$ cat config.mk
export PLATFORM = asap7
export DESIGN_NAME = step_button_conditioner
export DESIGN_NICKNAME = d
export VERILOG_FILES = /design/src/rtl/step_button_conditioner.sv
export SDC_FILE = /design/constraint.sdc
export NUM_CORES = 1
export LEC_CHECK = 0
export BUFFER_PORTS_ARGS = -buffer_cell BUFx4_ASAP7_75t_R
export CORE_UTILIZATION = 55
export CORNER = WC
export CTS_CLUSTER_DIAMETER = 25
export DETAILED_ROUTE_END_ITERATION = 10
export GPL_TIMING_DRIVEN = 0
export PLACE_DENSITY = 0.73
export REMOVE_ABC_BUFFERS = 1
export SKIP_LAST_GASP = 1
export SLEW_MARGIN = 20
export SYNTH_ARGS = -nofsm -noshare
export SYNTH_HDL_FRONTEND = slang
export SYNTH_SLANG_ARGS = --single-unit
$ cat constraint.sdc
# times in ps, capacitances in fF
create_clock -name clk -period 600 [get_ports clk]
set_input_delay 150 -clock clk [delete_from_list [all_inputs] [get_ports clk]]
set_output_delay 150 -clock clk [all_outputs]
set_load 5 [all_outputs]
$ cat src/rtl/step_button_conditioner.sv
// Per-channel input conditioner: 2-flop synchronizer, debounce filter, rising-edge
// step pulse and hold-to-repeat FSM, producing clean single-cycle step pulses.
module step_button_conditioner #(
  parameter int CHANNELS        = 2,
  parameter int DEBOUNCE_CYCLES = 16,
  parameter int REPEAT_DELAY    = 64,
  parameter int REPEAT_PERIOD   = 16,
  parameter int CNT_W           = 8
) (
  input  logic                clk,
  input  logic                rst,
  input  logic                ena,
  input  logic [CHANNELS-1:0] btn_raw,
  output logic [CHANNELS-1:0] btn_level,
  output logic [CHANNELS-1:0] step_pulse,
  output logic [CHANNELS-1:0] held
);

  typedef enum logic [1:0] {IDLE, HOLD_DELAY, HOLD_REPEAT} state_t;

  localparam bit              REPEAT_EN = (REPEAT_DELAY > 0);
  localparam logic [CNT_W-1:0] DB_LAST  = CNT_W'(DEBOUNCE_CYCLES - 1);
  localparam logic [CNT_W-1:0] RD_LAST  = CNT_W'(REPEAT_EN ? REPEAT_DELAY - 1 : 0);
  localparam logic [CNT_W-1:0] RP_LAST  = CNT_W'(REPEAT_PERIOD - 1);
  localparam logic [CNT_W-1:0] CNT_ONE  = CNT_W'(1);

  logic [CHANNELS-1:0] s1;
  logic [CHANNELS-1:0] s2;

  // The synchronizer keeps sampling even while ena is low.
  always_ff @(posedge clk) begin
    if (rst) begin
      s1 <= '0;
      s2 <= '0;
    end else begin
      s1 <= btn_raw;
      s2 <= s1;
    end
  end

  for (genvar g = 0; g < CHANNELS; g++) begin : g_chan
    logic [CNT_W-1:0] db_cnt;
    logic [CNT_W-1:0] rcnt;
    logic [CNT_W-1:0] rcnt_nx;
    logic             level;
    logic             pulse_q;
    logic             pulse_nx;
    logic             db_done;
    logic             rise_acc;
    logic             fall_acc;
    state_t           state;
    state_t           state_nx;

    assign db_done  = (s2[g] != level) && (db_cnt == DB_LAST);
    assign rise_acc = db_done && s2[g];
    assign fall_acc = db_done && !s2[g];

    always_ff @(posedge clk) begin
      if (rst) begin
        db_cnt <= '0;
        level  <= 1'b0;
      end else if (ena) begin
        if (s2[g] == level) begin
          db_cnt <= '0;
        end else if (db_cnt == DB_LAST) begin
          level  <= s2[g];
          db_cnt <= '0;
        end else begin
          db_cnt <= db_cnt + CNT_ONE;
        end
      end
    end

    // Release wins over a repeat that falls due in the same cycle.
    always_comb begin
      state_nx = state;
      rcnt_nx  = rcnt;
      pulse_nx = 1'b0;
      case (state)
        IDLE: begin
          if (rise_acc) begin
            pulse_nx = 1'b1;
            rcnt_nx  = '0;
            state_nx = HOLD_DELAY;
          end
        end
        HOLD_DELAY: begin
          if (fall_acc) begin
            rcnt_nx  = '0;
            state_nx = IDLE;
          end else if (REPEAT_EN) begin
            if (rcnt == RD_LAST) begin
              pulse_nx = 1'b1;
              rcnt_nx  = '0;
              state_nx = HOLD_REPEAT;
            end else begin
              rcnt_nx = rcnt + CNT_ONE;
            end
          end
        end
        HOLD_REPEAT: begin
          if (fall_acc) begin
            rcnt_nx  = '0;
            state_nx = IDLE;
          end else if (rcnt == RP_LAST) begin
            pulse_nx = 1'b1;
            rcnt_nx  = '0;
          end else begin
            rcnt_nx = rcnt + CNT_ONE;
          end
        end
        default: begin
          rcnt_nx  = '0;
          state_nx = IDLE;
        end
      endcase
    end

    always_ff @(posedge clk) begin
      if (rst) begin
        state   <= IDLE;
        rcnt    <= '0;
        pulse_q <= 1'b0;
      end else if (ena) begin
        state   <= state_nx;
        rcnt    <= rcnt_nx;
        pulse_q <= pulse_nx;
      end else begin
        pulse_q <= 1'b0;
      end
    end

    assign btn_level[g]  = level;
    assign step_pulse[g] = pulse_q && ena;
    assign held[g]       = (state != IDLE);
  end

endmodule

# After elaboration in Yosys (flattened, before gate mapping)
# Index checks and enable logic that the tools add are counted.
[word_totals] regBits=44 memories=0 latch_bits=0 ramBits=0 wordCells=98 romBits=0
[classes] magnitude_cmp=0 div_mod_pow=0 muxes=38 bitwise_logic=3 n_shift=0 reduce_logical=21 n_mul=0 eq_ne=20 n_addsub=4
[ops] operator="$mux W8" count=14
[ops] operator="$pmux W8 S3" count=2
[ops] operator="$add A8 B1 Y8 const B" count=4
[ops] operator="$eq A8 B4 Y1 const B" count=4
[ops] operator="$eq A8 B6 Y1 const B" count=2
[ops] operator="$mux W2" count=8
[ops] operator="$pmux W2 S3" count=2
[ops] operator="$mux W1" count=10
[ops] operator="$logic_and A1 B1 Y1" count=8
[ops] operator="$ne A2 B2 Y1 const B" count=4
[ops] operator="$reduce_and A4 Y1" count=2
[ops] operator="$ne A3 B3 Y1 const B" count=2
[ops] operator="$pmux W1 S3" count=2
[ops] operator="$reduce_and A3 Y1" count=2
[ops] operator="$eq A2 B1 Y1 const B" count=2
[ops] operator="$eq A2 B2 Y1 const B" count=2
[ops] operator="$logic_not A2 Y1" count=2
[ops] operator="$reduce_and A2 Y1" count=2
[ops] operator="$reduce_bool A2 Y1" count=2
[ops] operator="$not A1 Y1" count=3
[ops] operator="$eq A1 B1 Y1" count=2
[ops] operator="$logic_not A1 Y1" count=2
[ops] operator="$ne A1 B1 Y1" count=2
[ops] operator="$reduce_or A2 Y1" count=1

# Longest topological paths before layout
[logic_depth] depth_word=5 depth_mapped=8 ltp_nobuf=5

# Worst setup path after synthesis
# OpenSTA, ideal clock, no wires.
[synth_timing] kind="reg-to-reg" startpoint="register g_chan[1].db_cnt[0]" endpoint="register g_chan[1].state[0]" setup_ps=7.9 path_stages_with_launch=9 required_ps=592.1 setup_slack_ps=144.8 t_arrival_ps=447.3 n_path_buf=3 path_cell_list="DFFHQNx1 > OR4x1 > BUFx6f > OR5x1 > BUFx6f > AND3x1 > OR3x1 > OA211x2 > BUFx6f"
[synth_between] elab_chain_len=5 word_cells_on_any_way=10 cone_classes="eq/ne (4); mux (2); reduce/logical (4)"
[synth_rtl] element="start: declaration" line_no="42" source="logic [CNT_W-1:0] db_cnt;"
[synth_rtl] element="start signal: assignment" line_no="69" source="db_cnt <= db_cnt + CNT_ONE;"
[synth_rtl] element="$eq A8 B4 Y1 *" line_no="54" source="assign db_done = (s2[g] != level) && (db_cnt == DB_LAST);"
[synth_rtl] element="$logic_and A1 B1 Y1 *" line_no="54"
[synth_rtl] element="$logic_and A1 B1 Y1 (on tied branches)" line_no="56, 55"
[synth_rtl] element="$ne A3 B3 Y1 (no line) (tied with other cells)"
[synth_rtl] element="$reduce_and A4 Y1 (no line) or $pmux W2 S3 (tied branches)"
[synth_rtl] element="end signal: assignment" line_no="125" source="state <= state_nx;"
[synth_rtl] element="end: declaration" line_no="51" source="state_t state;"
# Every way passes the cells marked *; elsewhere a longest branch is shown, timed or not.
# A chain may end at the register's enable or synchronous reset.

# Worst setup path in the final report
[layout_timing] startpoint="input port ena" endpoint="output port step_pulse[1]"
[layout_between] elab_chain_len=1
[layout_rtl] element="start: declaration" line_no="12" source="input logic ena,"
[layout_rtl] element="$logic_and A1 B1 Y1" line_no="134" source="assign step_pulse[g] = pulse_q && ena;"
[layout_rtl] element="end: declaration" line_no="15" source="output logic [CHANNELS-1:0] step_pulse,"
# No other way between the ends.

==> impl_metrics.toml <==
[global_routing]
overflow = 0
grt_use_m4_pct = 2.27
gr-usage-m2_pct = 17.5
grt_max_degree = 29
grt_pass1_wl_um = 950
use_m3_pct = 13.5
grt.total_usage_pct = 7.08
busiest_layer = "M2"
grt_pass1_vias = 2158

[power_and_ir_drop]
ir_drop_uv = 841
powerDensity_mw_per_mm2 = 2860
p_leak_nw = 505
fin_total_pwr_mw = 0.108

[clock_tree]
clock_latency_ps = 83
htreeDepth = 2
post-cts-setup-buffers = 0
cts-root-buf = "BUFx2"
tritoncts = "done"
clkTransAtPathRegs_ps = 58
clock-sinks = 44
clockBufferDepth = 2
cts_resized = 0
cts_made_buffers = 5
holdBufCountCts = 0

[cells_and_area]
drive_above_1_share_pct = 27.5
regArea_um2 = 12.8
multi_input_area_um2 = 20.3
area_delta_synth_final_pct = 3.52
antennaDiodeCount = 0
fillers = 361
final_cell_area_um2 = 37.7
fin_nets = 288

[setup_path]
reg2reg_slack_ps = 124
cp.arrival_ps = 372
endpoint_kind = "primary output"
critPathKind = "input port to primary output"
crit_path_max_fanout = 18
critPathRequiredTime_ps = 450
startpoint_type = "input port"

[place]
dpl.hpwl_um = 389
place_area_um2 = 37.1
dpl_worst_slack_ps = 70.6
port_buffers = 10
gp_congestion = 0.551

[sta]
rsz0062_at_grt = "false"
final.min_clock_period_ps = 522
maxSlewHeadroom_pct = 55.6
setup_viol = 0
final_max_slew_viol_count = 0
fin_tns_setup_ps = 0
hold_viol_final = 0
hold_ws_ps = 71.0
tightest_slew_ps = 142
post-route-period-util_pct = 87.1
clock_skew_ps = 9.08
layout_setup_ws_ps = 77.6
fmax_ghz = 1.91

[floorplan]
die_h_um = 10.1
coreArea_um2 = 63.4
die_w_um = 10.1
ioPinCount = 11
start_util_pct = 57.5
die_area_um2 = 103
num_rows = 29

[drt]
drtAntennaViolNets = 0
vias = 2455
remaining_drc_errors = 0
viasPerCell = 7.18
post_drt_wl_per_cell_um = 1.64
drt-initial-drc-count = 77
wl_um = 560
dr.pass1.iters = 2

[synthesis]
post_synth_num_cell_types = 35
synthTopCellsByCount = "DFFHQNx1 (44), INVx1 (28), AND3x1 (19)"
synth.top_cell.area_share_pct = 35.2
yosys.area.top_type = "DFFHQNx1"
synth.area.top_cells = "DFFHQNx1 (35%), AND3x1 (4.6%), AND2x2 (4.3%)"
yosysMostFrequentCell = "DFFHQNx1"
ys_seq_elements = 44
synth.cell_area_um2 = 36.5
synth.avg_cell_area_um2 = 0.126
ys_seq_area_share_pct = 35.2
synthArstFlopShare_pct = 0
yosys_warnings = 1
synthCells = 290
synth_flop_cell = "DFFHQNx1"

[worst_hold_path]
hp-class = "flip-flop to flip-flop"

[status]
outcome = "finished clean"

[job]
max_cap_violations = 0
==> where the power goes <==
part | internal, mW | leakage (nW) | switching [mW] | total [mW]
clock network | 0.0116 | 8.49 | 0.0216 | 0.0331
registers | 0.0684 | 112 | 0.000667 | 0.0692
logic | 0.00205 | 385 | 0.00304 | 0.00548
==> area by class of cell <==
class,instances,area share (%)
Multi-Input combinational cell,193,53.7
Timing Repair Buffer,10,2.70
Clock buffer,8,1.66
Tap cell,58,4.48
Sequential cell,44,34.0
Inverter,29,3.44
==> final timing paths <==
check	from	endpoint	cells past startpoint
max reg2reg	g_chan[1].db_cnt[0]$_SDFFE_PP0P_	g_chan[1].rcnt[5]$_SDFFE_PP0P_	5
min	s1[1]$_SDFF_PP0_	s2[1]$_SDFF_PP0_	1
min reg2reg	s1[1]$_SDFF_PP0_	s2[1]$_SDFF_PP0_	1
max	ena	step_pulse[1]	4
==> state kept, by name (all words and copies together), names as in the netlist <==
register and cells:
g_chan.pulse_q 2, s1 2, g_chan.level 2, g_chan.rcnt 16, s2 2, g_chan.state 4, g_chan.db_cnt 16
==> kinds of logic after synthesis <==
kind of cell | after synthesis | share of synthesized area (%)
AND/OR/NAND/NOR | 120 | 31.1
buffers and inverters | 53 | 9.20
AO/OA/AOI/OAI | 59 | 18.3
flip-flops | 44 | 35.2
XOR/XNOR | 14 | 6.16
==> per-stage QoR <==
step           util [%]  cells
2_1_floorplan         -    266
3_3_place_gp       58.5    334
3_5_place_dp       58.5    334
4_1_cts            59.5    342
5_1_grt            59.5    342
6_report           59.5    342
==> metal layers <==
layer	part of all wire, %	wire, um
M7	0	0
M6	0	0
M5	1.1	6
M4	6.6	37
M3	49	274
M2	43	242
==> worst max-delay path, stage by stage <==
cell and delay, ps:
BUFx4 50, INVx2 71, NOR2x1 42, BUFx4 57
==> cell usage in the layout (no fill, tap or decap), types with 2 or more instances in the layout <==
| cell type | Yosys | final |
|---|---|---|
| DFFHQNx1 | 44 | 44 |
| INVx1 | 28 | 27 |
| AND3x1 | 19 | 19 |
| AND2x2 | 18 | 18 |
| NOR2x1 | 17 | 17 |
| OR3x1 | 17 | 17 |
| NAND2x1 | 14 | 14 |
| OA21x2 | 12 | 12 |
| AO32x1 | 10 | 10 |
| BUFx4 | 0 | 10 |
| OR4x1 | 9 | 9 |
| AO21x1 | 9 | 9 |
| XOR2x2 | 9 | 9 |
| OAI21x1 | 9 | 9 |
| BUFx2 | 16 | 7 |
| OR5x1 | 6 | 6 |
| AOI21x1 | 6 | 6 |
| AND4x1 | 6 | 6 |
| OA211x2 | 6 | 6 |
| XNOR2x2 | 5 | 5 |
| AND5x1 | 4 | 4 |
| INVx2 | 1 | 2 |
| OR5x2 | 2 | 2 |
| AND4x2 | 2 | 2 |
| AO22x1 | 2 | 2 |
| OR2x2 | 2 | 2 |
| AOI211x1 | 2 | 2 |
| OAI22x1 | 2 | 2 |
(Power assumes the default switching activity.)
